## src/rtl/branch_resolve_unit.sv

```systemverilog
// Branch resolve unit: resolves branch outcomes two cycles after br_valid, flags mispredicts,
// drives a multi-cycle flush and keeps saturating stats. Optional history: BRU_OUTCOME_HIST_EN.
module branch_resolve_unit #(
    parameter int unsigned DW           = 4,
    parameter int unsigned FLUSH_CYCLES = 3,
    parameter int unsigned CNT_W        = 16,
    parameter int unsigned HIST_LEN     = 8
) (
    input  logic                clk,
    input  logic                rst_n,
    input  logic                br_valid,
    input  logic [1:0]          br_op,
    input  logic [DW-1:0]       br_a,
    input  logic [DW-1:0]       br_b,
    input  logic                pred_taken,
    input  logic                stats_clr,
    output logic                resolve_valid,
    output logic                actual_taken,
    output logic                mispredict,
    output logic                flush,
    output logic [CNT_W-1:0]    br_cnt,
    output logic [CNT_W-1:0]    mispred_cnt,
    output logic [CNT_W-1:0]    squash_cnt,
    output logic [HIST_LEN-1:0] outcome_hist
);

    localparam int unsigned FC_W = $clog2(FLUSH_CYCLES + 1);

    localparam logic [1:0] OP_BEQ = 2'b00;
    localparam logic [1:0] OP_BNE = 2'b01;
    localparam logic [1:0] OP_BLT = 2'b10;
    localparam logic [1:0] OP_BGE = 2'b11;

    typedef enum logic {
        IDLE  = 1'b0,
        FLUSH = 1'b1
    } state_t;

    typedef struct packed {
        logic [1:0]    op;
        logic [DW-1:0] a;
        logic [DW-1:0] b;
    } s1_t;

    state_t          state, state_nxt;
    logic [FC_W-1:0] fcnt, fcnt_nxt;

    logic s1_valid;
    s1_t  s1;

    logic       actual_c;
    logic       resolve_c;
    logic       mispred_c;
    logic [1:0] squash_inc_c;

    // Saturating add: an overflow out of the top bit pins the counter at all-ones
    function automatic logic [CNT_W-1:0] sat_add(input logic [CNT_W-1:0] cnt,
                                                 input logic [1:0]       inc);
        logic [CNT_W:0] sum;
        sum = {1'b0, cnt} + (CNT_W+1)'(inc);
        return sum[CNT_W] ? {CNT_W{1'b1}} : sum[CNT_W-1:0];
    endfunction

    // Stage 1: capture the branch unless a flush is in progress
    always_ff @(posedge clk or negedge rst_n) begin
        if (!rst_n) begin
            s1_valid <= 1'b0;
            s1       <= '0;
        end else begin
            s1_valid <= br_valid && !flush;
            if (br_valid && !flush) begin
                s1.op <= br_op;
                s1.a  <= br_a;
                s1.b  <= br_b;
            end
        end
    end

    // Stage 2 outcome evaluation and squash accounting
    always_comb begin
        actual_c = 1'b0;
        case (s1.op)
            OP_BEQ:  actual_c = (s1.a == s1.b);
            OP_BNE:  actual_c = (s1.a != s1.b);
            OP_BLT:  actual_c = (s1.a <  s1.b);
            OP_BGE:  actual_c = (s1.a >= s1.b);
            default: actual_c = 1'b0;
        endcase
        resolve_c    = s1_valid && !flush;
        mispred_c    = resolve_c && (actual_c != pred_taken);
        squash_inc_c = {1'b0, br_valid && flush} + {1'b0, s1_valid && flush};
    end

    always_ff @(posedge clk or negedge rst_n) begin
        if (!rst_n) begin
            resolve_valid <= 1'b0;
            actual_taken  <= 1'b0;
            mispredict    <= 1'b0;
        end else begin
            resolve_valid <= resolve_c;
            mispredict    <= mispred_c;
            if (resolve_c) begin
                actual_taken <= actual_c;
            end
        end
    end

    // Flush FSM state register; flush is registered off the next state
    always_ff @(posedge clk or negedge rst_n) begin
        if (!rst_n) begin
            state <= IDLE;
            fcnt  <= '0;
            flush <= 1'b0;
        end else begin
            state <= state_nxt;
            fcnt  <= fcnt_nxt;
            flush <= (state_nxt == FLUSH);
        end
    end

    always_comb begin
        state_nxt = state;
        fcnt_nxt  = fcnt;
        case (state)
            IDLE: begin
                if (mispred_c) begin
                    state_nxt = FLUSH;
                    fcnt_nxt  = FC_W'(FLUSH_CYCLES - 1);
                end
            end
            FLUSH: begin
                if (fcnt == '0) begin
                    state_nxt = IDLE;
                end else begin
                    fcnt_nxt = fcnt - FC_W'(1);
                end
            end
            default: begin
                state_nxt = IDLE;
                fcnt_nxt  = '0;
            end
        endcase
    end

    // Statistics; clear wins over any increment in the same cycle
    always_ff @(posedge clk or negedge rst_n) begin
        if (!rst_n) begin
            br_cnt      <= '0;
            mispred_cnt <= '0;
            squash_cnt  <= '0;
        end else if (stats_clr) begin
            br_cnt      <= '0;
            mispred_cnt <= '0;
            squash_cnt  <= '0;
        end else begin
            br_cnt      <= sat_add(br_cnt, {1'b0, resolve_c});
            mispred_cnt <= sat_add(mispred_cnt, {1'b0, mispred_c});
            squash_cnt  <= sat_add(squash_cnt, squash_inc_c);
        end
    end

`ifdef BRU_OUTCOME_HIST_EN
    // Outcome history, newest in bit 0; survives stats_clr
    always_ff @(posedge clk or negedge rst_n) begin
        if (!rst_n) begin
            outcome_hist <= '0;
        end else if (resolve_c) begin
            outcome_hist <= HIST_LEN'({outcome_hist, actual_c});
        end
    end
`else
    assign outcome_hist = '0;
`endif

endmodule

```

## config.mk

```make
export PLATFORM = asap7
export DESIGN_NAME = branch_resolve_unit
export DESIGN_NICKNAME = d
export VERILOG_FILES = /design/src/rtl/branch_resolve_unit.sv
export SDC_FILE = /design/constraint.sdc
export NUM_CORES = 1
export LEC_CHECK = 0
export ABC_AREA = 1
export BUFFER_PORTS_ARGS = -buffer_cell BUFx4_ASAP7_75t_R
export CAP_MARGIN = 20
export CORE_ASPECT_RATIO = 2
export CORE_MARGIN = 1
export CORE_UTILIZATION = 55
export CORNER = TC
export CTS_CLUSTER_SIZE = 14
export DETAILED_ROUTE_END_ITERATION = 16
export PLACE_DENSITY = 0.91
export SLEW_MARGIN = 20
export SYNTH_ARGS = -nofsm -noshare
export SYNTH_HDL_FRONTEND = slang
export SYNTH_SLANG_ARGS = --single-unit
```

## constraint.sdc

```tcl
# times in ps, capacitances in fF
create_clock -name clk -period 670 [get_ports clk]
set_clock_uncertainty 20 [all_clocks]
set_input_delay 0 -clock clk [delete_from_list [all_inputs] [get_ports clk]]
set_output_delay 0 -clock clk [all_outputs]
set_load 2 [all_outputs]
```

==> run_results.csv, run 1 <==
group,metric,value,unit
timing,max_freq,1960,MHz
detailed_routing,wirelength,1060,um
detailed_routing,drtIter0Drc,41,
timing,grt_setup_unrepaired,"false",
global_route,grt_pass1_vias,3932,
clocking,cts_buffer_depth,2,
timing,fin_crit_sh,0.761,
placement,io_buffer_count,66,
timing,setup_ws,160,ps
floorplanning,num_rows,52,
detailed_routing,routedWlPerCell,1.55,um
synthesis,synth.yosys.seq_area_share,0.440,
timing,slew_viol_final,0,
synthesis,syn_area,56.0,sq um
timing,hold_viol_final,0,
clocking,cts-root-buf,"BUFx4",
global_route,grt_pass1_wl,1770,um
detailed_routing,post-route-drc-count,0,
clocking,hold_buffers,51,
placement,post-place-ws,164,ps
floorplanning,die_h,16.3,um
floorplanning,die_w,9.13,um
critical_path,crit_fanout,12,
final_layout,syn_to_final_growth,29.8,%
clocking,cts_tree,"done",
critical_path,start_kind,"flip-flop",
timing,finalCriticalPeriod,510,ps
synthesis,postSynth.asyncResetShare,1.00,
detailed_routing,drt.antenna.violating_nets,0,
clocking,clk_latency,62,ps
placement,dp_hpwl,774,um
global_route,grt.total_usage,0.0916,
final_layout,layout_commonest_cell,"BUFx4",
synthesis,synth_cell_types,38,
clocking,clock_sinks,65,
floorplanning,die_area,149,sq um
floorplanning,core,99.3,sq um
synthesis,yosys_warnings,1,
final_layout,finalInstanceArea,72.7,sq um
floorplanning,io_pins,75,
critical_path,end_kind,"flip-flop",
power_and_ir_drop,cellPowerDensity,4610,mW/mm^2
synthesis,avgSynthCellArea,0.142,sq um
clocking,clk_pin_slew,20,ps
final_layout,layout_common_cells,"75 x BUFx4, 67 x INVx1, 65 x DFFASRHQNx1, 65 x TIEHIx1, 51 x BUFx2",
detailed_routing,vias,3869,
floorplanning,initial_core_util,0.563,
critical_path,critPathTopFamily,"simple AND/OR/NAND/NOR gates",
synthesis,netlist_instances,394,
final_layout,num_antenna_cells,0,
placement,dpl_cell_area,67.2,sq um
power_and_ir_drop,p_leak,57.9,nW
final_layout,nets,588,
hold_path,worstHoldPathType,"in -> reg",
power_and_ir_drop,peakVddDrop,1380,uV
critical_path,critPathBufInv,1,
power_and_ir_drop,finalPower,0.335,mW
critical_path,path_cells,"INVx3, AND2x2, FAx1, NOR2x1, NAND2x1, NOR2x1, NAND2x1, NOR2x1, NAND2x1, NOR2x1, NAND2x1, OR4x1, NOR2x1, NAND2x1, AOI21x1",
clocking,cts_setup_buffers,0,
clocking,htree_num_levels,3,
final_layout,drive_gt1_frac,0.363,
final_layout,final_core_util,0.732,
timing,worst_pin_slew,169,ps
detailed_routing,drtPass1Iterations,3,
synthesis,synth_flop_cell,"DFFASRHQNx1",
timing,tns,0,ps
global_route,grt_max_degree,66,
global_route,overflow,0,
clocking,cts_made_buffers,9,
critical_path,critical_path_required,703,ps
critical_path,critPathSlowestCell,"DFFASRHQNx1",
critical_path,cpPeakStageDelay,82,ps
critical_path,crit_type,"reg -> reg",
synthesis,ys_ff_latch,65,
placement,gp_congestion,0.533,
timing,slew_headroom,0.473,
detailed_routing,vias_per_cell,5.69,
critical_path,cp_data_arrival_time,543,ps
timing,setup_violations,0,
status,status,"finished clean",
job,drv_cap,0,
==> synthesized netlist by cell type (2+ instances only) <==
cell	instances	share of area
INVx1	67	0.052
DFFASRHQNx1	65	0.44
AOI21x1	35	0.073
NOR2x1	35	0.055
XOR2x2	31	0.089
NAND2x1	26	0.041
AO21x1	19	0.030
BUFx2	18	0.023
OA21x2	15	0.027
AND3x1	12	0.019
OAI21x1	12	0.025
AND2x2	11	0.017
INVx2	6	0.0063
NAND3x1	5	0.014
XOR2x1	5	0.016
OR2x2	3	0.0047
OR3x1	3	0.0047
AND3x2	2	0.0036
NOR3x1	2	0.0057
OA211x2	2	0.0042
OR4x1	2	0.0036
XNOR2x2	2	0.0057
==> cell families after synthesis <==
| family | Yosys count | share of synthesized area |
|---|---|---|
| AO/OA/AOI/OAI | 84 | 0.162 |
| XOR/XNOR | 39 | 0.113 |
| adder cells (fa/ha/maj) | 1 | 0.00365 |
| buffers and inverters | 95 | 0.0896 |
| flip-flops | 65 | 0.440 |
| other | 2 | 0.00156 |
| AND/OR/NAND/NOR | 108 | 0.190 |
==> cell type report <==
class                      count  area (sq um)
inverter                      74          3.35
timing repair buffer         117          10.6
tap                          104          3.03
clock inverter                 2         0.146
fill                         490          26.7
sequential                    65          24.6
tie                           73          3.19
multi-input combinational    232          26.2
clock buffer                  13          1.52
==> per-layer routing <==
| layer | wire length [um] | up-vias | share of wire | global-route usage |
|---|---|---|---|---|
| M1 | - | 1481 | - | - |
| M2 | 319 | 2121 | 0.30 | 0.160 |
| M3 | 609 | 216 | 0.58 | 0.218 |
| M4 | 74 | 51 | 0.070 | 0.0232 |
| M5 | 52 | 0 | 0.049 | 0.0402 |
| M6 | 0 | 0 | 0 | 0 |
| M7 | 0 | - | 0 | 0 |
==> report_power, final <==
| group | switching [mW] | total (mW) | internal, mW |
|---|---|---|---|
| Combinational | 0.0719 | 0.134 | 0.0624 |
| Sequential | 0.0228 | 0.120 | 0.0976 |
| Clock | 0.0388 | 0.0803 | 0.0416 |
==> through the flow <==
step / cells / hold WS, ps
global route: 680 / 4.35
global placement: 614 / 12.3
CTS: 680 / 3.64
floorplan: 465 / -41.2
finish: 680 / 7.46
detailed placement: 614 / 12.7
==> registers in the layout, summed over array words and instances, names as in the netlist <==
signal / count
actual_taken: 1
br_cnt: 16
fcnt: 2
mispred_cnt: 16
mispredict: 1
resolve_valid: 1
s1: 10
s1_valid: 1
squash_cnt: 16
state: 1
==> final timing paths <==
kind                       depth (start not counted)             end  slack (ps)      startpoint
min in group asynchronous                          6       br_cnt[9]           8           rst_n
max reg2reg                                       15   squash_cnt[6]         160           state
max in group asynchronous                          6   squash_cnt[6]         575           rst_n
min reg2reg                                        1  squash_cnt[15]          39  squash_cnt[15]
min                                                4        s1_valid           7        br_valid
max                                               15   squash_cnt[6]         160           state
==> worst min-delay path: stages <==
cell and delay (ps):
BUFx2 15, BUFx4 24, BUFx2 19, AND2x2 40
No activity file was read; power rests on OpenSTA's default activity.
==> run 2, diff against run 1 <==
- CORE_UTILIZATION: 55 -> 52
- PLACE_DENSITY: 0.91 -> 0.9
- clock period: 670 -> 410 ps (I/O delays scaled with it)
==> run_results.csv, run 2 (synthesized netlist as in run 1, its figures left out) <==
group,metric,value,unit
status,status,"finished, violations left",
status,violations,"negative setup slack",
final_layout,drive_gt1_frac,0.410,
clocking,cts-root-buf,"BUFx4",
power_and_ir_drop,cellPowerDensity,7640,mW/mm^2
detailed_routing,drt.antenna.violating_nets,0,
placement,post-place-ws,-49.6,ps
final_layout,final_core_util,0.728,
floorplanning,num_rows,54,
detailed_routing,drtPass1Iterations,4,
timing,grt_setup_unrepaired,"true",
timing,hold_viol_final,0,
detailed_routing,m4_length,94,um
final_layout,num_antenna_cells,0,
critical_path,worst_r2r_path_depth,16,
global_route,grt.total_usage,0.0912,
job,drv_cap,0,
critical_path,crit_fanout,5,
floorplanning,io_pins,75,
timing,setup_violations,16,
timing,max_freq,2220,MHz
hold_path,worstHoldPathType,"in -> async",
clocking,cts_buffer_depth,2,
final_layout,nets,626,
clocking,clock_sinks,65,
final_layout,layout_common_cells,"75 x BUFx4, 67 x INVx1, 65 x DFFASRHQNx1, 65 x TIEHIx1, 49 x BUFx2",
detailed_routing,wirelength,1110,um
clocking,cts_tree,"done",
timing,fin_crit_sh,1.10,
clocking,clk_latency,64,ps
global_route,overflow,0,
timing,finalCriticalPeriod,451,ps
global_route,grt_pass1_wl,1840,um
final_layout,syn_to_final_growth,38.3,%
detailed_routing,post-route-drc-count,0,
floorplanning,initial_core_util,0.526,
clocking,clk_pin_slew,22,ps
detailed_routing,drtIter0Drc,60,
global_route,grt_pass1_vias,4094,
critical_path,critical_path_required,435,ps
critical_path,start_kind,"flip-flop",
placement,dp_hpwl,749,um
power_and_ir_drop,p_leak,65.9,nW
timing,slew_headroom,0.444,
critical_path,crit_type,"reg -> reg",
critical_path,end_kind,"flip-flop",
floorplanning,die_h,16.7,um
timing,tns,-491,ps
power_and_ir_drop,finalPower,0.591,mW
clocking,htree_num_levels,3,
floorplanning,die_w,9.34,um
final_layout,layout_commonest_cell,"BUFx4",
global_route,grt_max_degree,66,
critical_path,cp_data_arrival_time,476,ps
detailed_routing,dr_wl_m3,614,um
placement,io_buffer_count,66,
final_layout,finalInstanceArea,77.4,sq um
final_layout,reg.largest.list,"br_cnt (16), mispred_cnt (16), squash_cnt (16)",
power_and_ir_drop,peakVddDrop,2270,uV
detailed_routing,vias,4015,
detailed_routing,vias_per_cell,5.55,
detailed_routing,wl_m2,372,um
placement,gp_congestion,0.570,
timing,slew_viol_final,0,
floorplanning,die_area,156,sq um
clocking,cts_made_buffers,9,
placement,dpl_cell_area,68.9,sq um
floorplanning,core,106,sq um
timing,worst_pin_slew,178,ps
timing,setup_ws,-40.7,ps
detailed_routing,routedWlPerCell,1.54,um
run 2: changes by cell type in the layout (fill, tap and decap cells not counted), sizes merged:
| cell | previous run | this run |
|---|---|---|
| NAND3 | 6 | 7 |
| INV | 76 | 78 |
| BUF | 130 | 166 |
run 2: metal layers:
| metal | global-route usage | vias up | part of all wire |
|---|---|---|---|
| M1 | - | 1558 | - |
| M2 | 0.183 | 2191 | 0.33 |
| M3 | 0.204 | 226 | 0.55 |
| M4 | 0.0282 | 40 | 0.085 |
| M5 | 0.0266 | 0 | 0.027 |
| M6 | 0 | 0 | 0 |
| M7 | 0 | - | 0 |
run 2: worst paths after layout:
| path | endpoint | slack (ps) | startpoint |
|---|---|---|---|
| max in group asynchronous | mispred_cnt[8] | 322 | rst_n |
| worst max register to register | squash_cnt[14] | -41 | state |
| worst min register to register | squash_cnt[15] | 38 | squash_cnt[15] |
| worst min-delay path | s1[5] | 3 | rst_n |
| min in group clk | mispredict | 5 | pred_taken |
| worst max-delay path | squash_cnt[14] | -41 | state |
run 2: repair_timing:
action,CTS,global route
gates cloned,0,1
setup endpoints to repair,27,34
setup buffers,10,13
pin swaps,4,15
hold buffers,50,0
endpoints found under the hold margin,104,0
run 2: stage by stage:
| stage | hold slack, ps | cells |
|---|---|---|
| after floorplan | -41.2 | 465 |
| after global placement | 12.3 | 635 |
| after detailed placement | 12.5 | 635 |
| after CTS | 4.25 | 710 |
| after global routing | 2.71 | 723 |
| final | 3.03 | 723 |
run 2: worst max-delay path, cell delays in order, from the launching register on:
cell         delay (ps)
DFFASRHQNx1          74
INVx3                12
AND2x4               20
FAx1                 32
NOR2x1               24
NAND2x1              21
NOR2x1               18
NAND2x1              21
NOR2x1               19
NAND2x1              20
NOR2x1               17
NAND2x1              20
OR4x1                28
NOR2x2               21
NAND2x1              19
OR2x2                21
AND3x1               22
run 2: area by class of cell:
class | instances | area, sq um
tap | 108 | 3.15
clock inverter | 4 | 0.306
timing repair buffer | 154 | 14.2
clock buffer | 12 | 1.44
fill | 483 | 28.9
tie | 73 | 3.19
sequential | 65 | 24.6
multi-input combinational | 233 | 27.1
inverter | 74 | 3.35
run 2: report_power, final:
| part | internal [mW] | switching, mW |
|---|---|---|
| clock | 0.0677 | 0.0696 |
| sequential | 0.159 | 0.0264 |
| combinational | 0.130 | 0.138 |
| total | 0.357 | 0.234 |
==> run 3, diff against run 2 <==
==> constraint.sdc (replaced) <==
# times in ps, capacitances in fF
create_clock -name clk -period 410 [get_ports clk]
set_clock_uncertainty 20 [all_clocks]
set_input_delay 20.5 -clock clk [delete_from_list [all_inputs] [get_ports clk]]
set_output_delay 20.5 -clock clk [all_outputs]
set_load 2 [all_outputs]
==> run_results.csv, run 3 (synthesized netlist as in run 1, its figures left out) <==
group,metric,value,unit
status,status,"finished, violations left",
status,violations,"negative hold slack, negative setup slack",
clocking,htree_num_levels,3,
placement,gp_congestion,0.568,
timing,grt_setup_unrepaired,"true",
final_layout,nets,614,
final_layout,layout_commonest_cell,"BUFx4",
global_route,grt_max_degree,66,
final_layout,num_antenna_cells,0,
critical_path,crit_type,"reg -> reg",
timing,max_freq,2230,MHz
final_layout,reg.largest.list,"br_cnt (16), mispred_cnt (16), squash_cnt (16)",
critical_path,r2r-end,"squash_cnt[3]",
floorplanning,io_pins,75,
timing,slew_headroom,0.532,
power_and_ir_drop,peakVddDrop,2170,uV
global_route,grt.total_usage,0.0842,
hold_path,hp-start,"stats_clr",
detailed_routing,drtIter0Drc,57,
timing,slew_viol_final,0,
placement,dp_hpwl,735,um
timing,fin_crit_sh,1.09,
final_layout,layout_common_cells,"75 x BUFx4, 66 x INVx1, 65 x DFFASRHQNx1, 65 x TIEHIx1",
detailed_routing,routedWlPerCell,1.48,um
power_and_ir_drop,p_leak,66.0,nW
detailed_routing,vias,4016,
critical_path,start_kind,"flip-flop",
detailed_routing,vias_per_cell,5.65,
clocking,cts_buffer_depth,2,
floorplanning,num_rows,54,
final_layout,drive_gt1_frac,0.401,
clocking,clk_pin_slew,22,ps
power_and_ir_drop,cellPowerDensity,7770,mW/mm^2
clocking,clk_latency,63,ps
power_and_ir_drop,finalPower,0.596,mW
global_route,grt_pass1_wl,1710,um
clocking,cts_made_buffers,9,
timing,hold_viol_final,27,
final_layout,final_core_util,0.722,
detailed_routing,wirelength,1050,um
timing,whs,-18.0,ps
hold_path,worstHoldPathType,"in -> reg",
floorplanning,die_area,156,sq um
hold_path,hold_depth,2,
placement,io_buffer_count,66,
critical_path,crit-reg2reg-launch,"state",
timing,setup_ws,-38.9,ps
final_layout,syn_to_final_growth,37.2,%
job,drv_cap,0,
floorplanning,die_w,9.34,um
clocking,clock_sinks,65,
critical_path,worst_r2r_path_depth,17,
timing,finalCriticalPeriod,449,ps
global_route,grt_pass1_vias,3893,
critical_path,cp_data_arrival_time,470,ps
critical_path,crit_path_start,"state",
detailed_routing,post-route-drc-count,0,
critical_path,reg2reg_setup_slack,-39,ps
floorplanning,core,106,sq um
clocking,cts_tree,"done",
timing,worst_pin_slew,150,ps
critical_path,critical_path_required,432,ps
detailed_routing,drtPass1Iterations,2,
hold_path,whs_endpoint,"mispred_cnt[8]",
floorplanning,initial_core_util,0.526,
critical_path,crit_fanout,8,
timing,setup_violations,18,
detailed_routing,drt.antenna.violating_nets,0,
global_route,overflow,0,
floorplanning,die_h,16.7,um
clocking,cts-root-buf,"BUFx4",
critical_path,end_kind,"flip-flop",
run 3: worst max-delay path, stage by stage, from the launching register on:
cell and delay, ps:
DFFASRHQNx1 78, INVx3 15, AND2x4 21, FAx1 23, NOR2x1 22, NAND2x1 17
NOR2x1 18, NAND2x1 15, NOR2x1 17, NAND2x1 15, NOR2x1 18, NAND2x1 15
OR4x1 45, NOR2x2 21, BUFx6f 22, NAND2x2 9, BUFx6f 23, AOI21x1 12
run 3: worst max path at each step:
stage                     endpoint  slack, ps  depth (start not counted)
detailed placement  squash_cnt[14]        -48                         15
CTS                 squash_cnt[10]        -34                         17
finish               squash_cnt[3]        -39                         17
global route        squash_cnt[14]        -55                         16
floorplan           squash_cnt[10]        -51                         16
global placement    squash_cnt[14]        -37                         15
run 3: area by class of cell:
type                       instances  area [sq um]
sequential                        65          24.6
inverter                          74          3.37
fill                             492          29.5
clock buffer                      13          1.65
clock inverter                     3         0.248
multi-input combinational        233          27.2
timing repair buffer             142          13.3
tap                              108          3.15
tie                               73          3.19
run 3: stage by stage:
| step | setup WS, ps | cells | TNS, ps | instance area (sq um) | hold WS, ps |
|---|---|---|---|---|---|
| 3_3_place_gp | -36.8 | 636 | -435 | 69.0 | 32.8 |
| 4_1_cts | -33.7 | 696 | -487 | 74.6 | -19.2 |
| 2_1_floorplan | -50.6 | 465 | -684 | 59.2 | -20.7 |
| 6_report | -38.9 | 711 | -566 | 76.8 | -18.0 |
| 3_5_place_dp | -48.1 | 636 | -611 | 69.0 | 32.8 |
| 5_1_grt | -55.2 | 711 | -923 | 76.8 | -19.8 |
run 3: timing repair:
| item | 4_1_cts | 5_1_grt |
|---|---|---|
| pin swaps | 12 | 14 |
| gates cloned | 0 | 1 |
| hold buffers | 34 | 1 |
| hold endpoints to repair | 103 | 28 |
| endpoints found under the setup margin | 30 | 33 |
| setup buffers | 11 | 13 |
run 3: routing by layer:
| layer | GRT usage | vias up | wire [um] |
|---|---|---|---|
| M1 | - | 1534 | - |
| M2 | 0.176 | 2213 | 365 |
| M3 | 0.180 | 233 | 566 |
| M4 | 0.0300 | 36 | 95 |
| M5 | 0.0242 | 0 | 27 |
| M6 | 0 | 0 | 0 |
| M7 | 0 | - | 0 |
run 3: where the power goes:
| group | internal, mW | leakage [nW] | switching [mW] |
|---|---|---|---|
| clock | 0.0770 | 2.38 | 0.0692 |
| sequential | 0.159 | 9.64 | 0.0267 |
| combinational | 0.130 | 53.9 | 0.134 |
